==> src/rtl/cus19_pkg.sv <==
// cus19_pkg: shared state encoding and widths for the Custom-19 branch logic
package cus19_pkg;
  localparam int CUS19_ADDR_WIDTH = 19;
  typedef enum logic [1:0] {
    BR_IDLE     = 2'd0,
    BR_REDIRECT = 2'd1,
    BR_FLUSH    = 2'd2
  } br_state_t;
endpackage

==> src/rtl/cus19_sat_counter.sv <==
// cus19_sat_counter: up-counter that sticks at all-ones
module cus19_sat_counter #(
  parameter int W = 16
) (
  input  logic         clk_in,
  input  logic         rst_in,
  input  logic         inc_in,
  output logic [W-1:0] cnt_out
);
  always_ff @(posedge clk_in)
    if (rst_in) cnt_out <= '0;
    else if (inc_in && !(&cnt_out)) cnt_out <= cnt_out + 1'b1;
endmodule

==> src/rtl/cus19_branch_ctrl.sv <==
// cus19_branch_ctrl: IE-stage branch redirect sequencer with squash and statistics
module cus19_branch_ctrl
  import cus19_pkg::*;
#(
  parameter int ADDR_WIDTH   = CUS19_ADDR_WIDTH,
  parameter int FLUSH_CYCLES = 2,
  parameter int CNT_WIDTH    = 16
) (
  input  logic                  clk_in,
  input  logic                  rst_in,
  input  logic                  branch_valid_in,
  input  logic                  jump_in,
  input  logic                  branch_taken_in,
  input  logic [ADDR_WIDTH-1:0] target_in,
  input  logic                  ie_stall_in,
  input  logic                  fetch_ready_in,
  output logic                  redirect_valid_out,
  output logic [ADDR_WIDTH-1:0] redirect_pc_out,
  output logic                  flush_if_out,
  output logic                  flush_id_out,
  output logic                  stall_ie_out,
  output logic [CNT_WIDTH-1:0]  resolved_cnt_out,
  output logic [CNT_WIDTH-1:0]  taken_cnt_out
);
  localparam logic [3:0] FLUSH_LOAD = FLUSH_CYCLES == 0 ? 4'd0 : 4'(FLUSH_CYCLES - 1);
  br_state_t  state_q, state_d;
  logic [3:0] flush_cnt;
  logic       accept, take, busy;
  assign accept = branch_valid_in && !ie_stall_in && state_q == BR_IDLE;
  assign take   = accept && (jump_in || branch_taken_in);
  always_comb begin
    state_d = BR_IDLE;
    state_d = state_q == BR_IDLE ? (take ? BR_REDIRECT : BR_IDLE) :
              state_q == BR_REDIRECT ? (!fetch_ready_in ? BR_REDIRECT :
                                        FLUSH_CYCLES == 0 ? BR_IDLE : BR_FLUSH) :
              (state_q == BR_FLUSH && flush_cnt != 4'd0) ? BR_FLUSH : BR_IDLE;
    busy               = state_q == BR_REDIRECT || state_q == BR_FLUSH;
    redirect_valid_out = state_q == BR_REDIRECT;
    flush_if_out       = busy;
    flush_id_out       = busy;
    stall_ie_out       = busy;
  end
  always_ff @(posedge clk_in)
    if (rst_in) begin
      state_q         <= BR_IDLE;
      flush_cnt       <= 4'd0;
      redirect_pc_out <= '0;
    end else begin
      state_q <= state_d;
      if (take) redirect_pc_out <= target_in;
      if (state_q == BR_REDIRECT && fetch_ready_in) flush_cnt <= FLUSH_LOAD;
      else if (state_q == BR_FLUSH && flush_cnt != 4'd0) flush_cnt <= flush_cnt - 4'd1;
    end
  cus19_sat_counter #(.W(CNT_WIDTH)) u_resolved (
    .clk_in (clk_in),
    .rst_in (rst_in),
    .inc_in (accept),
    .cnt_out(resolved_cnt_out)
  );
  cus19_sat_counter #(.W(CNT_WIDTH)) u_taken (
    .clk_in (clk_in),
    .rst_in (rst_in),
    .inc_in (take),
    .cnt_out(taken_cnt_out)
  );
endmodule

==> config.mk <==
export PLATFORM = asap7
export DESIGN_NAME = cus19_branch_ctrl
export DESIGN_NICKNAME = d
export VERILOG_FILES = /design/src/rtl/cus19_pkg.sv /design/src/rtl/cus19_sat_counter.sv /design/src/rtl/cus19_branch_ctrl.sv
export SDC_FILE = /design/constraint.sdc
export NUM_CORES = 1
export LEC_CHECK = 0
export ABC_CLOCK_PERIOD_IN_PS = 225
export BUFFER_PORTS_ARGS = -buffer_cell BUFx2_ASAP7_75t_R
export CORE_ASPECT_RATIO = 0.8
export CORE_MARGIN = 3
export CORE_UTILIZATION = 31
export CORNER = BC
export DETAILED_ROUTE_END_ITERATION = 12
export SYNTH_ARGS = -nofsm -noshare
export SYNTH_HDL_FRONTEND = slang
export SYNTH_SLANG_ARGS = --single-unit
==> constraint.sdc <==
# times in ps, capacitances in fF
create_clock -name clk_in -period 225 [get_ports clk_in]
set_input_delay 33.75 -clock clk_in [delete_from_list [all_inputs] [get_ports clk_in]]
set_output_delay 33.75 -clock clk_in [all_outputs]
set_load 1 [all_outputs]
======== Word level (Yosys, flattened, before mapping) ========
Cells that the tools add are included.
Widths: inputs -> output; s select.
cells by class
  add/subtract/negate cells ............... 3
  eq/ne operators ......................... 2
  mux-type cells .......................... 7
  reductions and logical operators ........ 18
operators with widths
  cell                   count
  $add 16x1->16 const B  2
  $reduce_and 16->1      2
  $mux 2                 4
  $logic_and 1x1->1      7
  $reduce_bool 4->1      1
  $sub 4x1->4 const B    1
  $logic_not 1->1        3
  $mux 1                 3
  $eq 2x1->1 const B     1
  $eq 2x2->1 const B     1
  $logic_not 2->1        1
  $logic_or 1x1->1       2
  $reduce_bool 2->1      1
  $reduce_or 2->1        1
storage, ports and cells
  flip-flop bits (word level) ............. 57
  input bits .............................. 26
  output and inout bits ................... 55
  logic and storage cells ................. 36

======== Depth between registers and ports, before layout ========
Gate-level depths: netlist of run 1.
  depth after elaboration ................. 6
  depth in mapped cells ................... 6
  mapped depth without buffers ............ 5

======== Cells and area by module ========
Synthesis of run 1 repeated with hierarchy kept, for this count alone.
unflattened totals
  cells, all modules ...................... 340
  area total of the unflattened synthesis .. 42.705 sq um
by module, submodules not included
  module             times used  cells an instance  area each (sq um)  sequential area each (sq um)
  cus19_sat_counter  2           106                13.209             4.666
  cus19_branch_ctrl  1           128                16.286             7.290

======== Least setup slack after synthesis of run 1 ========
Ideal clock, no wire load.
  path kind ............................... register -> register
  start ................................... register u_taken.cnt_out[1]
  end ..................................... register u_taken.cnt_out[12]
  setup time .............................. 14.5 ps
  arrival ................................. 201.6 ps
  required time ........................... 210.5 ps
  setup slack ............................. 8.9 ps
  cell stages (with the launch flop) ...... 7
  path buffers ............................ 1
  period minus slack after synthesis ...... 216.1 ps
  path through ............................ DFFHQNx1 OR4x2 OR5x1 BUFx3 OR3x2 OR4x1 AOI21x1
on the way
  longest elaborated chain between the ends .. 3
  elaborated cells between the ends (all ways) .. 4
  those cells by class .................... 1 x add/sub; 3 x reduce/logical
RTL lines
  what                                                   RTL line                 RTL
  start: declaration                                     cus19_sat_counter.sv:8   output logic [W-1:0] cnt_out
  start signal: assignment                               cus19_sat_counter.sv:12  else if (inc_in && !(&cnt_out)) cnt_out <= cnt_out + 1'b1;
  branches (longest 3 deep; another with $add 16x1->16)  -
Several ways; the timed one is not identified.
A chain may end at the register's enable or synchronous reset.

======== Final worst setup path of run 1 ========
  start ................................... register u_taken.cnt_out[3]
  end ..................................... register u_taken.cnt_out[12]
The elaborated chain is that of the path after synthesis.

==> results.cfg, run 1 <==
[logic_synthesis]
ys_ff_latch = 57
yosys_warnings = 1
ys_types = 29
synthSimpleGateAreaFrac = 0.301
synth_comb_area_leader = simple AND/OR/NAND/NOR gates
synth_area_um2 = 40.0
syn_inst = 315
synth_adder_area_share = 0
synth-compound-area-share = 0.136
synthArstFlopShare = 0
synth_fp_nets = 341
synth.avg_cell_area_um2 = 0.127
synthXorXnorAreaFrac = 0.0561
ys.flop_type = DFFHQNx1
ys_seq_area_frac = 0.416

[global_routing]
use_m4 = 0.0264
grt_usage = 0.0399
grt_max_degree = 25
grt_busiest_layer = M2
grt_util_m3 = 0.0648
grt_pass1_wl_um = 1510
grt_pass1_vias = 2792
m2_usage = 0.0863
grt-ovfl-total = 0

[detailed_routing]
dr_wl_m3_um = 398
first_iter_violations = 26
ant_nets = 0
drcViolationCount = 0
vias = 3047
firstDrtPassIters = 3
viasPerCell = 6.26
wirelength_m2_um = 397
wl_m4_um = 116
wl_per_cell_um = 2.05
routed_wl_um = 997

[finish]
final_area_um2 = 50.2
finalNonFillerCells = 487
regArea_um2 = 16.6
fillers = 629
diodes = 0
multi_input_area_um2 = 19.7
area_delta_synth_final_pct = 25.4
fin_nets = 436
layout-drive-gt1-share = 0.494

[timing]
setup_viol = 0
worst_pin_slew_ps = 58.9
max_clock_freq_mhz = 4660
fin_tns_setup_ps = 0
period_share = 0.954
fin_crit_ps = 215
skew_ps = 2.54
slew_violations = 0
whs_ps = 2.15
final_hold_viol_count = 0
rsz0062_at_grt = no
slew_headroom = 0.816

[clock_tree]
cts_buffers = 9
insertion_delay_ps = 45
cts_root_buffer = BUFx4
cts_tree = built
htreeDepth = 3
clock_sinks = 57
clock_tree.buffer_depth = 2
path_clk_slew_ps = 14
hold_buffers = 0

[power_and_ir_drop]
p_leak_nw = 33.5
max-vdd-ir-drop_mv = 4.16
power_density_nw_per_um2 = 15800

[worst_hold_path]
min_path_type = in2reg
worstHoldPathCells = 2
hp-start = fetch_ready_in

[placed_design]
dp_hpwl_um = 808
placed_cell_area_um2 = 48.4
dpl.cell_count = 471
port_buffers = 80
gp_congestion = 0.513

[floorplan]
io_pins = 81
die_w_um = 18.7
dieArea_um2 = 302
initial_core_util = 0.326
die_h_um = 16.2
num_rows = 36
coreArea_um2 = 123

[run_status]
outcome = complete, no violations

[worst_setup_path]
path_cells = OR4x2 > OR5x2 > OR3x2 > OR4x1 > AOI21x1
critical_path_class = reg2reg
cp-start-kind = flop
reg2regPathDepth = 5
worstPathMaxFanout = 7
cp_slowest_stage_delay_ps = 49
cp.arrival_ps = 248
critical_path_required_ps = 258
end_kind = flop
worstSetupStartpoint = u_taken.cnt_out[3]
r2r_start = u_taken.cnt_out[3]
critical_path.slowest_cell = OR5x2

[flow_run]
cap_violations = 0
## kinds of logic (layout without fill, tap and decap cells)
logic type | Yosys count | in the layout
XOR/XNOR | 14 | 14
flip-flops | 57 | 57
buffers and inverters | 73 | 173
AND/OR/NAND/NOR | 124 | 124
AO/OA/AOI/OAI | 47 | 47
## worst paths after layout
path | endpoint | slack, ps
setup / recovery | u_taken.cnt_out[12] | 10
hold / removal | flush_cnt[2] | 2
hold reg to reg | u_resolved.cnt_out[15] | 39
setup reg to reg | u_taken.cnt_out[12] | 10
## cells in the final DEF, fill, tap and decap left out
cell      count
AND2x2       14
AND3x1       12
AND4x1        7
AND5x1        2
AO21x1        3
AOI211x1      1
AOI21x1       7
BUFx12        1
BUFx2        82
BUFx3        18
BUFx4         9
BUFx4f        3
DFFHQNx1     57
INVx1        59
INVx3         1
NAND2x1      10
NAND3x1       1
NOR2x1        7
NOR3x1        5
OA211x2      24
OA21x2        3
OAI21x1       8
OAI22x1       1
OR2x2        26
OR2x4         1
OR3x1        11
OR3x2         2
OR4x1        16
OR4x2         6
OR5x1         3
OR5x2         1
XNOR2x2      13
XOR2x2        1
## repair_timing
| action | CTS | global route |
|---|---|---|
| setup buffers | 0 | 0 |
| gates resized for setup | 0 | 1 |
| setup endpoints to repair | 0 | 1 |
## layout make-up
cell class,instances,share of cell area
clock buffers,15,0.0328
clock inverters,1,0.00145
inverters,59,0.0515
multi-input cells,185,0.393
flip-flops and latches,57,0.331
well taps,72,0.0419
repair buffers,98,0.148
## registers in the layout, summed over array words and instances (netlist names)
name                count
redirect_pc_out        19
u_resolved.cnt_out     16
u_taken.cnt_out        16
flush_cnt               4
state_q                 2
## synth_stat cells, types with 4 or more instances
cell      number  area [µm²]
AND3x1        12        1.05
AOI21x1        7       0.816
NOR2x1         7       0.612
NOR3x1         5       0.802
INVx1         59        2.58
OAI21x1        8       0.933
AND4x1         7       0.714
OR5x1          4       0.467
AND2x2        14        1.22
DFFHQNx1      57        16.6
OR2x2         26        2.27
NAND2x1       10       0.875
XNOR2x2       13        2.08
OR4x1         16        1.63
BUFx2         11       0.802
OR4x2          6       0.700
OA211x2       24        2.80
OR3x1         11       0.962
## critical path, delay by kind of cell, from the launching register on
family          cells  cell delay [ps]
simple gates        4              151
flops               1               42
compound gates      1                9
## where the power goes
part,switching [mW],leakage [nW],internal (mW)
Sequential,0.00408,9.35,0.397
Clock,0.140,1.31,0.170
Combinational,0.0402,22.8,0.0429
## routing by layer
layer / vias to the layer above / share of wire
M7: - / 0
M6: 0 / 0
M5: 0 / 0.085
M4: 67 / 0.12
M3: 157 / 0.40
M2: 1578 / 0.40
M1: 1245 / -
## per-stage QoR
step	setup WS, ps	utilization	power, mW
floorplan	8.91	-	0.466
global placement	13.5	0.394	0.498
detailed placement	8.99	0.394	0.498
CTS	6.04	0.408	0.803
global route	2.82	0.408	0.818
finish	10.2	0.408	0.794
Power figures use the tool's default switching activity.
==> run 2: changes to the inputs <==
--- a/config.mk
+++ b/config.mk
@@ -8,10 +8,10 @@
 export ABC_CLOCK_PERIOD_IN_PS = 225
 export BUFFER_PORTS_ARGS = -buffer_cell BUFx2_ASAP7_75t_R
 export CORE_ASPECT_RATIO = 0.8
-export CORE_MARGIN = 3
-export CORE_UTILIZATION = 31
+export CORE_UTILIZATION = 50
 export CORNER = BC
 export DETAILED_ROUTE_END_ITERATION = 12
+export PLACE_DENSITY = 0.77
 export SYNTH_ARGS = -nofsm -noshare
 export SYNTH_HDL_FRONTEND = slang
 export SYNTH_SLANG_ARGS = --single-unit
==> run 2 against run 1 <==
Compared with the run above: cell count shrank 2.7%; critical path type unchanged; first-iteration DRC count grew 69%; sequential share of layout area shrank 0.37 points; largest cell class unchanged; register-to-register slack lost 3 ps; highest routed layer unchanged; clock-buffer cell count shrank 1; sequential power is essentially flat.
==> results.cfg, run 2 (synthesized netlist as in run 1, its figures left out) <==
[global_routing]
grt-ovfl-total = 0
grt_pass1_wl_um = 1300
grt_max_degree = 48
grt_usage = 0.0822
grt_pass1_vias = 2996

[timing]
max_clock_freq_mhz = 4600
worst_pin_slew_ps = 84.5
whs_ps = 8.02
fin_crit_ps = 217
skew_ps = 3.46
fin_tns_setup_ps = 0
slew_violations = 0
final_hold_viol_count = 0
period_share = 0.966
setup_viol = 0
slew_headroom = 0.736

[floorplan]
die_h_um = 10.0
num_rows = 29
io_pins = 81
dieArea_um2 = 120
coreArea_um2 = 77.8
initial_core_util = 0.514
die_w_um = 12.0

[worst_setup_path]
cp_slowest_stage_delay_ps = 49
rrSetupSlack_ps = 8
cp-start-kind = flop
reg2regPathDepth = 5
worstPathMaxFanout = 7
reg2reg_to = u_taken.cnt_out[12]
critical_path.slowest_cell = OR5x2
path_cells = OR4x2 > OR5x2 > OR3x2 > OR4x1 > AOI21x1
end_kind = flop
cp.arrival_ps = 252
crit_end = u_taken.cnt_out[12]
critical_path_required_ps = 259
r2r_start = u_taken.cnt_out[3]
worstSetupStartpoint = u_taken.cnt_out[3]
critical_path_class = reg2reg

[clock_tree]
path_clk_slew_ps = 25
htreeDepth = 3
cts_tree = built
clock_tree.buffer_depth = 2
clock_sinks = 57
cts_root_buffer = BUFx2
insertion_delay_ps = 45
cts_buffers = 9

[power_and_ir_drop]
max-vdd-ir-drop_mv = 6.06
power_density_nw_per_um2 = 17900
p_leak_nw = 34.5

[finish]
area_delta_synth_final_pct = 26.8
layout-drive-gt1-share = 0.495
finalNonFillerCells = 474
regMostFlops = redirect_pc_out
largest_reg_flops = 19
reg.largest.list = redirect_pc_out (19), u_resolved.cnt_out (16), u_taken.cnt_out (16)
fillers = 428
diodes = 0
fin_nets = 437
layout_commonest_cell = BUFx2
layout_common_cells = BUFx2 (90), INVx1 (59), DFFHQNx1 (57)

[detailed_routing]
vias = 3093
routed_wl_um = 778
dr_wl_m3_um = 342
wl_per_cell_um = 1.64
first_iter_violations = 44
ant_nets = 0
wl_m4_um = 61
firstDrtPassIters = 3
viasPerCell = 6.53
wirelength_m2_um = 320
drcViolationCount = 0

[flow_run]
cap_violations = 0

[placed_design]
port_buffers = 80
dp_hpwl_um = 583
gp_congestion = 0.527
dpl.cell_count = 456

[worst_hold_path]
hp-start = rst_in
min_path_type = in2reg

[run_status]
outcome = complete, no violations
-- run 2: cell count changes in the layout (fill, tap and decap cells not counted), sizes merged --
cell,before,now
CKINVDC,0,1
-- run 2: repair_timing --
item / CTS / global route
endpoints found under the setup margin: 0 / 2
setup buffers: 0 / 1
gates resized for setup: 0 / 1
hold buffers: 1 / 0
endpoints found under the hold margin: 1 / 0
-- run 2: routing by layer --
metal  GRT usage  part of all wire
M2         0.182              0.41
M3         0.152              0.44
M4        0.0354             0.078
M5        0.0327             0.068
M6             0                 0
M7             0                 0
-- run 2: final cells by class --
cell class	instances	area, µm²	area share
clock buffers	14	2.23	0.0440
flip-flops and latches	57	16.6	0.328
multi-input cells	185	19.7	0.389
inverters	59	2.58	0.0509
well taps	58	1.69	0.0333
repair buffers	99	7.48	0.147
clock inverters	2	0.394	0.00776
-- run 2: through the flow --
step | utilization | setup WS (ps) | instance area (µm²) | total power, mW
floorplan | - | 8.91 | 40.0 | 0.466
global placement | 0.616 | 13.0 | 47.9 | 0.495
detailed placement | 0.616 | 9.91 | 47.9 | 0.496
CTS | 0.651 | 4.10 | 50.6 | 0.910
global route | 0.652 | -0.495 | 50.7 | 0.927
finish | 0.652 | 7.60 | 50.7 | 0.908
-- run 2: critical path: cells and delay by family (launching register included) --
| kind | cells | cell delay [ps] |
|---|---|---|
| DFF | 1 | 45 |
| and+or+nand+nor | 4 | 150 |
| AOI/OAI and AO/OA | 1 | 9 |
-- run 2: worst min-delay path by stage --
stage | endpoint | slack, ps | depth (start not counted)
after floorplan | flush_cnt[2] | 35 | 1
after global placement | u_resolved.cnt_out[15] | 38 | 1
after detailed placement | u_resolved.cnt_out[15] | 38 | 1
after CTS | u_resolved.cnt_out[15] | 8 | 2
after global routing | u_resolved.cnt_out[15] | 7 | 2
final | u_taken.cnt_out[15] | 8 | 2
-- run 2: where the power goes --
group          switching (mW)  internal [mW]
logic                  0.0390         0.0428
registers             0.00414          0.394
clock network           0.161          0.267
total                   0.204          0.704
==> run 3: changes to the inputs <==
--- a/config.mk
+++ b/config.mk
@@ -12,6 +12,7 @@
 export CORNER = BC
 export DETAILED_ROUTE_END_ITERATION = 12
 export PLACE_DENSITY = 0.77
+export RECOVER_POWER = 50
 export SYNTH_ARGS = -nofsm -noshare
 export SYNTH_HDL_FRONTEND = slang
 export SYNTH_SLANG_ARGS = --single-unit
==> run 3 against run 2 <==
Compared with the run above: worst hold slack gained 0.093 ps; critical endpoint unchanged; clock skew rose by 0.11 ps; maximum frequency rose by 0.25%.
==> results.cfg, run 3 (synthesized netlist as in run 1, its figures left out) <==
[run_status]
outcome = complete, no violations

[detailed_routing]
drcViolationCount = 0
ant_nets = 0
wirelength_m2_um = 322
wl_per_cell_um = 1.64
vias = 3084
dr_wl_m3_um = 342
first_iter_violations = 43
routed_wl_um = 779
viasPerCell = 6.51
top_layer = M5
wl_m4_um = 60
firstDrtPassIters = 3

[finish]
finalNonFillerCells = 474
final_area_um2 = 50.6
fin_nets = 437
regMostFlops = redirect_pc_out
layout_commonest_cell = BUFx2
layout_common_cells = BUFx2 (97), INVx1 (59), DFFHQNx1 (57)
reg.largest.list = redirect_pc_out (19), u_resolved.cnt_out (16), u_taken.cnt_out (16)
largest_reg_flops = 19
diodes = 0
area_delta_synth_final_pct = 26.6
layout-drive-gt1-share = 0.495

[worst_setup_path]
cp-start-kind = flop
worstPathMaxFanout = 7
end_kind = flop
critical_path_required_ps = 259
reg2regPathDepth = 5
cp.arrival_ps = 251
critical_path_class = reg2reg

[floorplan]
initial_core_util = 0.514
io_pins = 81
die_h_um = 10.0
dieArea_um2 = 120
coreArea_um2 = 77.8
die_w_um = 12.0
num_rows = 29

[power_and_ir_drop]
max-vdd-ir-drop_mv = 6.06
p_leak_nw = 34.1
power_density_nw_per_um2 = 17900

[global_routing]
grt_pass1_wl_um = 1300
grt_max_degree = 48
grt_pass1_vias = 2996
grt_usage = 0.0822
grt-ovfl-total = 0

[placed_design]
placed_cell_area_um2 = 47.9
port_buffers = 80
dp_hpwl_um = 583
gp_congestion = 0.527
dpl.cell_count = 456

[timing]
slew_headroom = 0.736
max_clock_freq_mhz = 4610
skew_ps = 3.57
period_share = 0.964
slew_violations = 0
worst_pin_slew_ps = 84.6
fin_crit_ps = 217
setup_viol = 0
final_hold_viol_count = 0

[flow_run]
cap_violations = 0

[clock_tree]
cts_tree = built
path_clk_slew_ps = 25
htreeDepth = 3
insertion_delay_ps = 45
cts_buffers = 9
clock_sinks = 57
clock_tree.buffer_depth = 2
cts_root_buffer = BUFx2

[worst_hold_path]
worstHoldPathCells = 2
min_path_type = in2reg
run 3: worst paths after layout:
kind	startpoint	to	slack [ps]
min reg2reg	u_resolved.cnt_out[15]	u_resolved.cnt_out[15]	39
max	u_taken.cnt_out[3]	u_taken.cnt_out[12]	8
min	rst_in	u_taken.cnt_out[15]	8
max reg2reg	u_taken.cnt_out[3]	u_taken.cnt_out[12]	8
run 3: layer usage:
metal | GRT usage | vias to the layer above
M6 | 0 | 0
M2 | 0.182 | 1597
M5 | 0.0327 | 0
M1 | - | 1247
M4 | 0.0354 | 64
M3 | 0.152 | 176
M7 | 0 | -
run 3: layout make-up:
cell class	count	area, µm²
inverters	59	2.58
multi-input cells	185	19.7
flip-flops and latches	57	16.6
clock inverters	2	0.394
repair buffers	99	7.38
well taps	58	1.69
fillers	431	27.2
clock buffers	14	2.23
run 3: power breakdown:
part / internal, mW / switching (mW)
clock network: 0.267 / 0.161
logic: 0.0425 / 0.0389
registers: 0.394 / 0.00412
total: 0.704 / 0.204
run 3: critical path, cell delays in order (launching register included):
cell and delay (ps):
DFFHQNx1 45, OR4x2 34, OR5x2 49, OR3x2 36
OR4x1 30, AOI21x1 9
run 3: timing repair:
action                                  4_1_cts  5_1_grt
endpoints found under the setup margin        0        2
setup buffers                                 0        1
gates resized for setup                       0        1
endpoints found under the hold margin         1        0
hold buffers                                  1        0
run 3: through the flow:
step,hold WS (ps),total power [mW],setup TNS [ps],util,setup slack (ps)
after global routing,6.87,0.926,-0.495,0.651,-0.495
after detailed placement,37.8,0.496,0,0.616,9.91
after CTS,7.70,0.910,0,0.651,4.10
after floorplan,34.7,0.466,0,-,8.91
after global placement,37.6,0.495,0,0.616,13.0
final,8.11,0.908,0,0.651,8.14
